===== src/rtl/operand_entry_sequencer.sv =====
// Push-button front end for the ALU board: synchronize, debounce, detect a press, then step through
// load A / load B / execute / clear. Optional long-press clear is enabled by OPERAND_SEQ_LONG_PRESS_CLEAR_EN.
module operand_entry_sequencer #(
    parameter int WIDTH           = 8,
    parameter int DEBOUNCE_CYCLES = 250000,
    parameter int HOLD_CYCLES     = 50000000
) (
    input  logic             clock,
    input  logic             reset,
    input  logic             btn_raw,
    input  logic [WIDTH-1:0] data_in,
    output logic [WIDTH-1:0] data_out,
    output logic             load_a,
    output logic             load_b,
    output logic             exec,
    output logic             clr,
    output logic [1:0]       state
);

    typedef enum logic [1:0] {
        WAIT_A    = 2'd0,
        WAIT_B    = 2'd1,
        WAIT_EXEC = 2'd2,
        SHOW      = 2'd3
    } state_t;

    localparam int DCW = (DEBOUNCE_CYCLES > 2) ? $clog2(DEBOUNCE_CYCLES) : 1;
    localparam logic [DCW-1:0] DB_LAST = DCW'(DEBOUNCE_CYCLES - 1);

    if (DEBOUNCE_CYCLES < 2 || HOLD_CYCLES < 1) begin : g_bad_params
        $error("operand_entry_sequencer: DEBOUNCE_CYCLES must be >= 2 and HOLD_CYCLES >= 1");
    end

    logic           s1;
    logic           s2;
    logic           debounced;
    logic           debounced_d;
    logic [DCW-1:0] db_cnt;
    logic           press;
    logic           long_press;

    // NOTE: sequential state uses non-blocking assignments so every flop samples pre-edge values.
    always_ff @(posedge clock) begin
        if (reset) begin
            s1          <= 1'b0;
            s2          <= 1'b0;
            debounced   <= 1'b0;
            debounced_d <= 1'b0;
            db_cnt      <= '0;
        end else begin
            s1          <= btn_raw;
            s2          <= s1;
            debounced_d <= debounced;
            if (s2 == debounced) begin
                db_cnt <= '0;
            end else if (db_cnt == DB_LAST) begin
                debounced <= s2;
                db_cnt    <= '0;
            end else begin
                db_cnt <= db_cnt + DCW'(1);
            end
        end
    end

    assign press = debounced & ~debounced_d;

`ifdef OPERAND_SEQ_LONG_PRESS_CLEAR_EN
    localparam int HCW = $clog2(HOLD_CYCLES + 1);
    localparam logic [HCW-1:0] HOLD_LAST = HCW'(HOLD_CYCLES - 1);
    localparam logic [HCW-1:0] HOLD_SAT  = HCW'(HOLD_CYCLES);

    logic [HCW-1:0] hold_cnt;

    // Saturating one past the trigger value makes the clear fire exactly once per hold.
    always_ff @(posedge clock) begin
        if (reset || !debounced) begin
            hold_cnt <= '0;
        end else if (hold_cnt != HOLD_SAT) begin
            hold_cnt <= hold_cnt + HCW'(1);
        end
    end

    assign long_press = debounced && (hold_cnt == HOLD_LAST);
`else
    assign long_press = 1'b0;
`endif

    state_t           cur_state;
    state_t           next_state;
    logic [WIDTH-1:0] next_data;
    logic             next_load_a;
    logic             next_load_b;
    logic             next_exec;
    logic             next_clr;

    // NOTE: every combinational output gets a default first so no path leaves it unassigned (no latches).
    always_comb begin
        next_state  = cur_state;
        next_data   = data_out;
        next_load_a = 1'b0;
        next_load_b = 1'b0;
        next_exec   = 1'b0;
        next_clr    = 1'b0;
        if (long_press) begin
            next_state = WAIT_A;
            next_data  = '0;
            next_clr   = 1'b1;
        end else if (press) begin
            unique case (cur_state)
                WAIT_A: begin
                    next_load_a = 1'b1;
                    next_data   = data_in;
                    next_state  = WAIT_B;
                end
                WAIT_B: begin
                    next_load_b = 1'b1;
                    next_data   = data_in;
                    next_state  = WAIT_EXEC;
                end
                WAIT_EXEC: begin
                    next_exec  = 1'b1;
                    next_state = SHOW;
                end
                SHOW: begin
                    next_clr   = 1'b1;
                    next_data  = '0;
                    next_state = WAIT_A;
                end
                default: next_state = WAIT_A;
            endcase
        end
    end

    always_ff @(posedge clock) begin
        if (reset) begin
            cur_state <= WAIT_A;
            data_out  <= '0;
            load_a    <= 1'b0;
            load_b    <= 1'b0;
            exec      <= 1'b0;
            clr       <= 1'b0;
        end else begin
            cur_state <= next_state;
            data_out  <= next_data;
            load_a    <= next_load_a;
            load_b    <= next_load_b;
            exec      <= next_exec;
            clr       <= next_clr;
        end
    end

    assign state = cur_state;

endmodule

===== config.mk =====
export PLATFORM = ihp-sg13g2
export DESIGN_NAME = operand_entry_sequencer
export DESIGN_NICKNAME = d
export VERILOG_FILES = /design/src/rtl/operand_entry_sequencer.sv
export SDC_FILE = /design/constraint.sdc
export NUM_CORES = 1
export LEC_CHECK = 0
export ABC_CLOCK_PERIOD_IN_PS = 2600
export BUFFER_PORTS_ARGS = -buffer_cell sg13g2_buf_2
export CAP_MARGIN = 5
export CORE_UTILIZATION = 35
export CTS_CLUSTER_DIAMETER = 80
export DETAILED_ROUTE_END_ITERATION = 12
export GPL_TIMING_DRIVEN = 1
export PLACE_DENSITY = 0.59
export SETUP_SLACK_MARGIN = 0.3
export SLEW_MARGIN = 30
export SYNTH_ARGS = -nofsm -noshare
export SYNTH_HDL_FRONTEND = slang
export SYNTH_SLANG_ARGS = --single-unit

===== constraint.sdc =====
create_clock -name clock -period 2.6 [get_ports clock]
set_input_delay 0.52 -clock clock [delete_from_list [all_inputs] [get_ports clock]]
set_output_delay 0.52 -clock clock [all_outputs]
set_load 0.01 [all_outputs]

Word level (Yosys, flattened, before mapping):

Index checks and enable logic that the tools add are counted.

* bits of input ports: 11
* output and inout port bits: 14
* flip-flop bits (word level): 36
* logic and storage cells: 34

* muxes and demuxes: 6
* reductions and logical operators: 7
* add/subtract/negate cells: 1
* equality and inequality tests: 5
* bitwise operators: 4

Operators with widths (count)
* $add 18x1->18 const B: 1
* $eq 18x18->1 const B: 1
* $pmux 8 s2: 1
* $pmux 2 s4: 1
* $eq 2x2->1 const B: 2
* $mux 1: 4
* $reduce_and 2->1: 2
* $reduce_or 2->1: 2
* $not 1->1: 3
* $reduce_or 3->1: 1
* $eq 2x1->1 const B: 1
* $logic_not 2->1: 1
* $reduce_bool 2->1: 1
* $and 1x1->1: 1
* $eq 1x1->1: 1

Depth between registers and ports, before layout:

Gate-level depths: netlist (run 1).

* depth after elaboration: 4
* mapped depth: 5
* depth with buffers taken out: 4

Least setup slack after synthesis (run 1):

No wires, ideal clock.

* path type: input-to-reg
* start: in reset
* end: reg db_cnt[10]
* arrival time: 1.034 ns
* required time: 2.472 ns
* stages on the path: 4
* library setup time: 0.128 ns
* path buffers: 2
* slack: 1.437 ns
* cell sequence: nand2b_1 -> buf_1 -> buf_1 -> nor3_2

* word-level cells in the longest chain between the ends: 1

RTL lines
* from (decl): line 9 `input logic reset,`
* $reduce_or 3->1 (no source line)
* to (signal assigned): line 60 `db_cnt <= db_cnt + DCW'(1);`
* to (decl): line 38 `logic [DCW-1:0] db_cnt;`

No other way between the ends.
A chain may end at the register's enable or synchronous reset.

Worst setup path in the final report (run 1):

* start: reg db_cnt[0]
* end: reg debounced

* word-level cells in the longest chain between the ends: 2

RTL lines
* $eq 18x18->1: line 56 `end else if (db_cnt == DB_LAST) begin`
* $reduce_and 2->1 (no source line)
* to (signal assigned): line 47 `debounced <= 1'b0;`
* to (signal assigned): line 57 `debounced <= s2;`
* to (decl): line 36 `logic debounced;`

No other way between the ends.

==> results of run 1 <==
where the power goes:
part           internal [uW]  switching, uW  total, uW
Sequential               749          0.591        750
Clock                    131            127        258
Combinational           5.81           11.3       17.1
layer usage:
metal,vias to the layer above,track usage [%],share of wire [%]
Metal1,658,-,-
Metal2,502,11.13,60
Metal3,6,6.222,39
Metal4,0,0,1.0
Metal5,-,0,0
worst register-to-register path, stage delays in order (launching register included):
cell	delay [ps]
dfrbpq_1	220
nand4_1	320
nor4_2	520
buf_2	270
mux2_1	180
per-stage QoR:
stage | cells | instance area, um2
after floorplan | 189 | 3288
after global placement | 214 | 3491
after detailed placement | 214 | 3491
after CTS | 227 | 3643
after global routing | 227 | 3643
final | 227 | 3643
cells in the mapped netlist (4+ instances only):
cell | count | share of area (%)
nor3_2 | 11 | 5.9
nand2_1 | 6 | 1.4
nor4_1 | 6 | 2.2
nand4_1 | 4 | 1.4
buf_1 | 4 | 0.96
xnor2_1 | 14 | 6.7
dfrbpq_1 | 36 | 58
nor2b_1 | 6 | 1.8
inv_1 | 14 | 2.5
nor2_1 | 13 | 3.1
nor3_1 | 8 | 2.4
xor2_1 | 4 | 1.9
a22oi_1 | 8 | 2.9
cell type report:
type	count	area, um2	share of cell area [%]
repair buffers	31	270.3	7.420
multi-input cells	97	1119	30.73
clock buffers	9	130.6	3.586
clock inverters	4	21.77	0.5976
tie cells	36	261.3	7.171
flip-flops and latches	36	1764	48.41
inverters	14	76.20	2.092
final timing paths:
path	to	slack, ps	cells after the start
worst max-delay path	debounced	980	4
worst min register to register	s2	260	1
worst min-delay path	s2	260	1
worst max register to register	debounced	980	4
logic make-up after synthesis:
logic type                count (synthesis)  share of synthesized area (%)
AOI/OAI and AO/OA                         9                          3.160
muxes                                     3                          1.794
buffers and inverters                    20                          4.725
and+or+nand+nor                          67                          23.33
DFF                                      36                          58.14
other                                     1                         0.2393
xor gates and xnor gates                 18                          8.613
registers in the layout (all words and copies together) (netlist names):
register and cells:
s1 1, exec 1, clr 1, load_b 1, data_out 8, debounced 1
state 2, db_cnt 18, s2 1, debounced_d 1, load_a 1
layout by cell type (no fill, tap or decap):
cell,netlist,layout
or4_1,2,2
tiehi,1,36
dfrbpq_1,36,36
nand2_1,6,6
nor3_2,11,11
nor2b_1,6,6
and2_1,3,3
nand3_1,3,3
inv_1,14,18
nor2_1,13,13
buf_4,1,9
nor4_1,6,6
a21oi_1,1,1
nand4_1,4,4
a22oi_1,8,8
buf_2,0,25
nor3_1,8,8
nor4_2,2,2
xor2_1,4,4
mux2_1,3,3
xnor2_1,14,14
nand2b_1,3,3
buf_1,4,6
==> run_results.csv, run 1 <==
group,metric,value,unit
hold_path,worstHoldStart,"s1",
global_routing,grt_pass1_vias,1220,
route,dr.pass1.iters,4,
timing,fin_ws,978.3,ps
timing,hold_slack,259.9,ps
cts,clk_pin_slew,40,ps
floorplanning,ios,25,
timing,skew,3.913,ps
route,wl_metal3,1714,um
route,viasPerCell,5.137,
global_routing,antenna_found_initial,0,
critical_path,cp.arrival,1730,ps
timing,finalSetupViolCount,0,
global_routing,grt_max_degree,9,
power,pwr_density_cell,281.4,mW/mm2
route,avgRoutedWirePerCell,19.47,um
critical_path,cp-start-kind,"flip-flop",
finish,antenna_cells,0,
route,dr.first_iter.drc_count,32,
cts,clock-root-buffer,"buf_4",
timing,setup-tns-final,0,ps
floorplanning,die_h,128.1,um
floorplanning,taps,0,
placed_design,place_ws,988.9,ps
route,via_count,1166,
timing,slew_viol_final,0,
cts,clockBufferDepth,2,
global_routing,track_usage,4.192,%
power,p_leak,0.3116,uW
finish,final_core_util,43.35,%
critical_path,cpMaxStageDelayCell,"nor4_2",
placed_design,hpwl,3236,um
timing,fin_crit_sh,62.37,%
critical_path,cp_max_fo,8,
cts,clock_latency,220,ps
power,total_power,1025,uW
power,peakVddDrop,0.001122,V
critical_path,crit_type,"flip-flop to flip-flop",
finish,layout-drive-gt1-share,20.70,%
critical_path,crit_start,"db_cnt[0]",
hold_path,hold_class,"flip-flop to flip-flop",
route,finalWirelength,4420,um
global_routing,grt_pass1_wl,7322,um
global_routing,overflow,0,
floorplanning,core,0.008404,mm2
floorplanning,start_util,36.10,%
cts,cts_inserted_buffers,9,
synthesis,yosysUniqueCellTypes,23,
timing,drv_fanout,0,
timing,slew_headroom,79.74,%
critical_path,cpLargestDelayFamily,"simple AND/OR/NAND/NOR gates",
synthesis,synth.avg_cell_area,19.70,um2
route,drc_errors,0,
cts,cts_resized,0,
synthesis,synthCells,154,
placed_design,portBuffers,24,
critical_path,worstPathRequired,2700,ps
synthesis,yosys_warnings,1,
job,maxCapViolations,0,
floorplanning,die_area,0.01641,mm2
cts,h-tree-depth,3,
cts,postCtsSetupBuffers,0,
finish,nets,236,
critical_path,crit_chain,"nand4_1, nor4_2, buf_2, mux2_1",
timing,hold_viol,0,
critical_path,endpoint_kind,"flip-flop",
timing,rsz0062_at_grt,"false",
route,postRouteAntennaNets,0,
route,wl_metal2,2662,um
route,routed-wl-metal4,44,um
cts,clkSinkCount,36,
timing,fmax,616.6,MHz
cts,cts_tree,"done",
status,outcome,"complete, no violations",
synthesis,yosysSeqAreaShare,58.14,%
timing,finalCriticalPeriod,1622,ps
synthesis,ys_ff_latch,36,
floorplanning,dieWidth,128.1,um
critical_path,critPathBufInv,1,
finish,fillers,498,
timing,tightest_slew,507.9,ps
cts,cts_hold_buf,0,
critical_path,r2r_start,"db_cnt[0]",
placed_design,gp_congestion,0.4355,
finish,syn_to_final_growth,20.10,%
critical_path,cpPeakStageDelay,520,ps
synthesis,synth_ff_type,"dfrbpq_1",
floorplanning,core.rowCount,24,
synthesis,syn_area,0.003034,mm2
No activity file was read; power rests on OpenSTA's default activity.
==> run 2, diff against run 1 <==
--- a/config.mk
+++ b/config.mk
@@ -5,14 +5,15 @@
 export SDC_FILE = /design/constraint.sdc
 export NUM_CORES = 1
 export LEC_CHECK = 0
-export ABC_CLOCK_PERIOD_IN_PS = 2600
+export ABC_AREA = 1
+export ABC_CLOCK_PERIOD_IN_PS = 1490
 export BUFFER_PORTS_ARGS = -buffer_cell sg13g2_buf_2
 export CAP_MARGIN = 5
 export CORE_UTILIZATION = 35
 export CTS_CLUSTER_DIAMETER = 80
 export DETAILED_ROUTE_END_ITERATION = 12
 export GPL_TIMING_DRIVEN = 1
-export PLACE_DENSITY = 0.59
+export PLACE_DENSITY = 0.62
 export SETUP_SLACK_MARGIN = 0.3
 export SLEW_MARGIN = 30
 export SYNTH_ARGS = -nofsm -noshare
==> constraint.sdc (replaced) <==
create_clock -name clock -period 1.49 [get_ports clock]
set_input_delay 0.298 -clock clock [delete_from_list [all_inputs] [get_ports clock]]
set_output_delay 0.298 -clock clock [all_outputs]
set_load 0.01 [all_outputs]
==> run 2 against run 1 <==
Area after synthesis down 7.5%. Via count is 10% higher. Cell count is 22% higher. Critical path depth rose by 12. Register-to-register slack lost 900 ps. Clock skew is 3.0 ps higher. Clock power increased by 86%.
==> run_results.csv, run 2 <==
group,metric,value,unit
status,outcome,"complete, no violations",
critical_path,cp_max_fo,2,
timing,finalSetupViolCount,0,
finish,final_cell_mix,"tiehi (36), buf_2 (35), dfrbpq_1 (32), inv_1 (30), buf_1 (30)",
cts,h-tree-depth,3,
global_routing,overflow,0,
hold_path,hold_class,"primary input to flip-flop",
route,viasPerCell,4.619,
synthesis,synth_area_leader_cell,"dfrbpq_1",
finish,layout-drive-gt1-share,28.06,%
floorplanning,taps,0,
placed_design,portBuffers,24,
cts,clock_latency,220,ps
global_routing,grt_pass1_vias,1311,
placed_design,hpwl,3144,um
critical_path,r2r-end,"db_cnt[3]",
power,total_power,1823,uW
floorplanning,ios,25,
timing,skew,6.944,ps
critical_path,cpMaxStageDelayCell,"dfrbpq_2",
finish,final_common_cell,"tiehi",
critical_path,r2r_cells,16,
finish,largest_reg_flops,18,
synthesis,synth_ff_type,"dfrbpq_1",
timing,rsz0062_at_grt,"true",
finish,nets,284,
placed_design,dp.cells,228,
finish,antenna_cells,0,
floorplanning,start_util,36.33,%
critical_path,endpoint_kind,"flip-flop",
timing,fin_crit_sh,94.67,%
floorplanning,die_area,0.01551,mm2
cts,clockBufferDepth,2,
critical_path,cpPeakStageDelay,190,ps
synthesis,ys_ff_latch,36,
cts,clkSinkCount,36,
synthesis,yosysUniqueCellTypes,20,
finish,multi_input_area,959.8,um2
hold_path,hold_depth,2,
job,maxCapViolations,0,
synthesis,synth_common_cells,"dfrbpq_1 (36), inv_1 (29), nor2_1 (25)",
floorplanning,die_h,124.5,um
timing,hold_slack,221.2,ps
floorplanning,core,0.007720,mm2
critical_path,crit_type,"flip-flop to flip-flop",
route,avgRoutedWirePerCell,17.02,um
critical_path,crit_chain,"nand2_2, buf_1, buf_1, buf_1, buf_1, buf_1, buf_1, buf_1, buf_1, buf_2, buf_1, buf_1, buf_2, nor2_2, nor2_2, nor3_2",
critical_path,worstPathRequired,1580,ps
cts,cts_tree,"done",
power,peakVddDrop,0.003645,V
timing,hold_viol,0,
cts,clk_pin_slew,40,ps
finish,fillers,475,
hold_path,worstHoldStart,"btn_raw",
global_routing,antenna_found_initial,0,
placed_design,gp_congestion,0.4711,
timing,slew_viol_final,0,
route,wl_metal3,1822,um
floorplanning,core.rowCount,23,
finish,finalInstanceArea,0.003905,mm2
critical_path,crit_path_frequent_cell,"buf_1",
power,pwr_density_cell,467.0,mW/mm2
synthesis,synthCells,163,
synthesis,yosys-top-cells-area,"dfrbpq_1 (63%), nor2_1 (6.5%), inv_1 (5.6%), nor3_1 (5.2%), o21ai_1 (3.2%)",
timing,tightest_slew,168.5,ps
synthesis,synth_most_common_cell,"dfrbpq_1",
critical_path,cp-start-kind,"flip-flop",
route,routed-wl-metal4,35,um
timing,fmax,708.9,MHz
route,finalWirelength,4731,um
synthesis,yosys_warnings,1,
route,drc_errors,0,
power,p_leak,0.2497,uW
timing,slew_headroom,93.28,%
timing,drv_fanout,0,
synthesis,synth_top_cell_area_share,62.87,%
placed_design,dpl_cell_area,0.003322,mm2
cts,cts_hold_buf,0,
route,wl_metal2,2873,um
hold_path,worstHoldEndpoint,"s1",
cts,cts_inserted_buffers,9,
route,via_count,1284,
finish,max_flop_register,"db_cnt",
global_routing,grt_pass1_wl,7178,um
route,dr.first_iter.drc_count,71,
global_routing,grt_max_degree,9,
timing,finalCriticalPeriod,1411,ps
critical_path,r2r_slack,80,ps
floorplanning,dieWidth,124.5,um
route,postRouteAntennaNets,0,
cts,clock-root-buffer,"buf_4",
critical_path,cp.arrival,1500,ps
critical_path,critPathBufInv,12,
finish,register_area,0.001771,mm2
route,dr.pass1.iters,4,
global_routing,track_usage,4.221,%
synthesis,syn_area,0.002805,mm2
finish,syn_to_final_growth,39.20,%
critical_path,r2r_start,"db_cnt[0]",
critical_path,cpLargestDelayFamily,"buffers and inverters",
synthesis,synth.avg_cell_area,17.21,um2
finish,final_cells,278,
synthesis,yosysSeqAreaShare,62.87,%
## run 2: worst max-delay path by stage
stage          startpoint          to  slack, ps  cells after the start
3_3_place_gp    db_cnt[1]  db_cnt[17]        120                      9
4_1_cts         db_cnt[1]  db_cnt[17]        110                     10
3_5_place_dp    db_cnt[1]  db_cnt[17]         60                      9
5_1_grt         db_cnt[0]   db_cnt[3]         -2                     16
6_report        db_cnt[0]   db_cnt[3]         80                     16
2_1_floorplan   db_cnt[1]  db_cnt[17]         70                      9
## run 2: area by class of cell
cell class,count,area share [%]
sequential,36,45.35
timing repair buffer,65,14.73
tie,36,6.691
inverter,29,4.182
clock buffer,12,3.903
multi-input combinational,96,24.58
clock inverter,4,0.5576
## run 2: power breakdown
group	internal (uW)	total (uW)	switching, uW
registers	1310	1310	0.963
clock network	252	479	227
logic	12.6	35.3	22.7
## run 2: what timing repair did
item / in CTS / in global routing
pin swaps: 9 / 17
gates resized for setup: 9 / 26
setup endpoints to repair: 16 / 18
setup buffers: 23 / 11
## run 2: cell families after synthesis
| family | synth area share (%) |
|---|---|
| DFF | 62.87 |
| and+or+nand+nor | 26.33 |
| AOI/OAI and AO/OA | 4.657 |
| other | 0.2587 |
| buffers and inverters | 5.886 |
## run 2: stage by stage
step,TNS [ps],worst slack (ps),utilization [%]
floorplan,0,74.47,-
CTS,0,111.9,47.83
global placement,0,117.9,43.03
global route,-1.706,-1.706,50.58
finish,0,79.44,50.58
detailed placement,0,60.14,43.03
## run 2: metal layers
metal | up-vias | part of all wire, % | GRT usage, %
Metal3 | 16 | 39 | 6.655
Metal5 | - | 0 | 0
Metal4 | 0 | 0.74 | 0
Metal2 | 521 | 61 | 10.74
Metal1 | 747 | - | -
==> run 3, diff against run 2 <==
--- a/config.mk
+++ b/config.mk
@@ -9,11 +9,11 @@
 export ABC_CLOCK_PERIOD_IN_PS = 1490
 export BUFFER_PORTS_ARGS = -buffer_cell sg13g2_buf_2
 export CAP_MARGIN = 5
-export CORE_UTILIZATION = 35
+export CORE_UTILIZATION = 50
 export CTS_CLUSTER_DIAMETER = 80
 export DETAILED_ROUTE_END_ITERATION = 12
 export GPL_TIMING_DRIVEN = 1
-export PLACE_DENSITY = 0.62
+export PLACE_DENSITY_LB_ADDON = 0.05
 export SETUP_SLACK_MARGIN = 0.3
 export SLEW_MARGIN = 30
 export SYNTH_ARGS = -nofsm -noshare
==> run 3 against run 2 <==
Sequential share of layout area rose by 3.5 points. Worst hold slack improved by 16 ps. Combinational power fell by 8.2%. Sequential power barely moved. Largest cell class unchanged.
==> run_results.csv, run 3 (synthesis gave the netlist of run 2 again) <==
group,metric,value,unit
timing,slew_viol_final,0,
cts,clk_pin_slew,40,ps
cts,cts_inserted_buffers,9,
finish,antenna_cells,0,
critical_path,cp.arrival,1490,ps
cts,clockBufferDepth,2,
floorplanning,die_area,0.01208,mm2
timing,fin_crit_sh,93.54,%
floorplanning,die_h,109.9,um
cts,h-tree-depth,3,
timing,tightest_slew,209.5,ps
global_routing,grt_pass1_vias,1226,
global_routing,grt_max_degree,9,
timing,skew,6.105,ps
power,pwr_density_cell,499.8,mW/mm2
floorplanning,start_util,52.50,%
global_routing,antenna_found_initial,0,
cts,clkSinkCount,36,
finish,max_flop_register,"db_cnt",
job,maxCapViolations,0,
critical_path,cp_max_fo,4,
finish,final_cell_mix,"tiehi (36), inv_1 (32), dfrbpq_1 (32), buf_2 (26), nor2_1 (24)",
route,dr.pass1.iters,4,
finish,syn_to_final_growth,29.30,%
global_routing,overflow,0,
critical_path,r2r_cells,10,
timing,finalCriticalPeriod,1394,ps
power,peakVddDrop,0.002575,V
route,finalWirelength,4274,um
finish,finalInstanceArea,0.003627,mm2
floorplanning,core,0.005343,mm2
cts,cts_tree,"done",
placed_design,hpwl,3163,um
route,avgRoutedWirePerCell,16.76,um
timing,hold_slack,236.7,ps
critical_path,r2r_start,"db_cnt[2]",
floorplanning,dieWidth,109.9,um
global_routing,grt_pass1_wl,6883,um
route,postRouteAntennaNets,0,
cts,clock_latency,210,ps
cts,cts_hold_buf,0,
timing,fmax,717.5,MHz
placed_design,dp.cells,227,
timing,hold_viol,0,
finish,layout-drive-gt1-share,21.57,%
floorplanning,core.rowCount,19,
finish,final_common_cell,"tiehi",
global_routing,track_usage,5.158,%
critical_path,cp-start-kind,"flip-flop",
finish,largest_reg_flops,18,
cts,clock-root-buffer,"buf_4",
placed_design,dpl_cell_area,0.003315,mm2
power,total_power,1813,uW
route,via_count,1227,
timing,slew_headroom,91.64,%
finish,final_core_util,67.88,%
finish,final_cells,255,
finish,nets,261,
placed_design,portBuffers,24,
floorplanning,taps,0,
placed_design,gp_congestion,0.5209,
status,outcome,"complete, no violations",
finish,fillers,259,
critical_path,crit_start,"db_cnt[2]",
critical_path,worstPathRequired,1590,ps
floorplanning,ios,25,
critical_path,r2r_slack,100,ps
route,dr.first_iter.drc_count,61,
critical_path,r2r-end,"db_cnt[17]",
critical_path,crit_type,"flip-flop to flip-flop",
critical_path,endpoint,"db_cnt[17]",
timing,drv_fanout,0,
timing,finalSetupViolCount,0,
critical_path,endpoint_kind,"flip-flop",
route,drc_errors,0,
timing,rsz0062_at_grt,"true",
route,viasPerCell,4.812,
power,p_leak,0.1239,uW
hold_path,hold_class,"primary input to flip-flop",
[run 3: worst min path at each step]
stage	startpoint	endpoint	cells past startpoint
3_3_place_gp	s1	s2	1
3_5_place_dp	db_cnt[0]	db_cnt[0]	1
4_1_cts	btn_raw	s1	2
2_1_floorplan	s1	s2	1
6_report	btn_raw	s1	2
5_1_grt	btn_raw	s1	2
[run 3: cell type report]
| type | count | area (um2) | area share [%] |
|---|---|---|---|
| multi-input combinational | 96 | 905.4 | 24.96 |
| timing repair buffer | 42 | 352.0 | 9.705 |
| clock buffer | 12 | 152.4 | 4.202 |
| clock inverter | 4 | 21.77 | 0.6003 |
| inverter | 29 | 163.3 | 4.502 |
| sequential | 36 | 1771 | 48.82 |
| tie | 36 | 261.3 | 7.204 |
[run 3: metal layers]
metal   vias to the layer above  track usage (%)  routed length (um)
Metal1                      698                -                   -
Metal2                      513            13.31                2444
Metal3                       16            8.018                1756
Metal4                        0                0                  73
Metal5                        -                0                   0
[run 3: where the power goes]
part | internal, uW | total [uW] | switching [uW]
logic | 10.2 | 32.4 | 22.2
clock network | 252 | 471 | 219
registers | 1310 | 1310 | 1.22
total | 1570 | 1810 | 242
[run 3: critical path, cell delays in order (launching register included)]
cell and delay, ps:
dfrbpq_2 200, inv_4 30, nor3_2 100, nand4_1 160, nor3_2 130, nand4_1 120
buf_1 100, nor3_2 130, nand3_1 150, nand2b_2 50, nor2b_2 90
[run 3: stage by stage]
step	setup slack [ps]	setup TNS, ps
2_1_floorplan	74.47	0
3_3_place_gp	118.1	0
3_5_place_dp	52.95	0
4_1_cts	116.9	0
5_1_grt	-16.47	-16.47
6_report	96.31	0
[run 3: repair_timing]
item	in CTS	in global routing
pin swaps	4	5
gates resized for setup	2	13
setup buffers	5	7
setup endpoints to repair	15	15
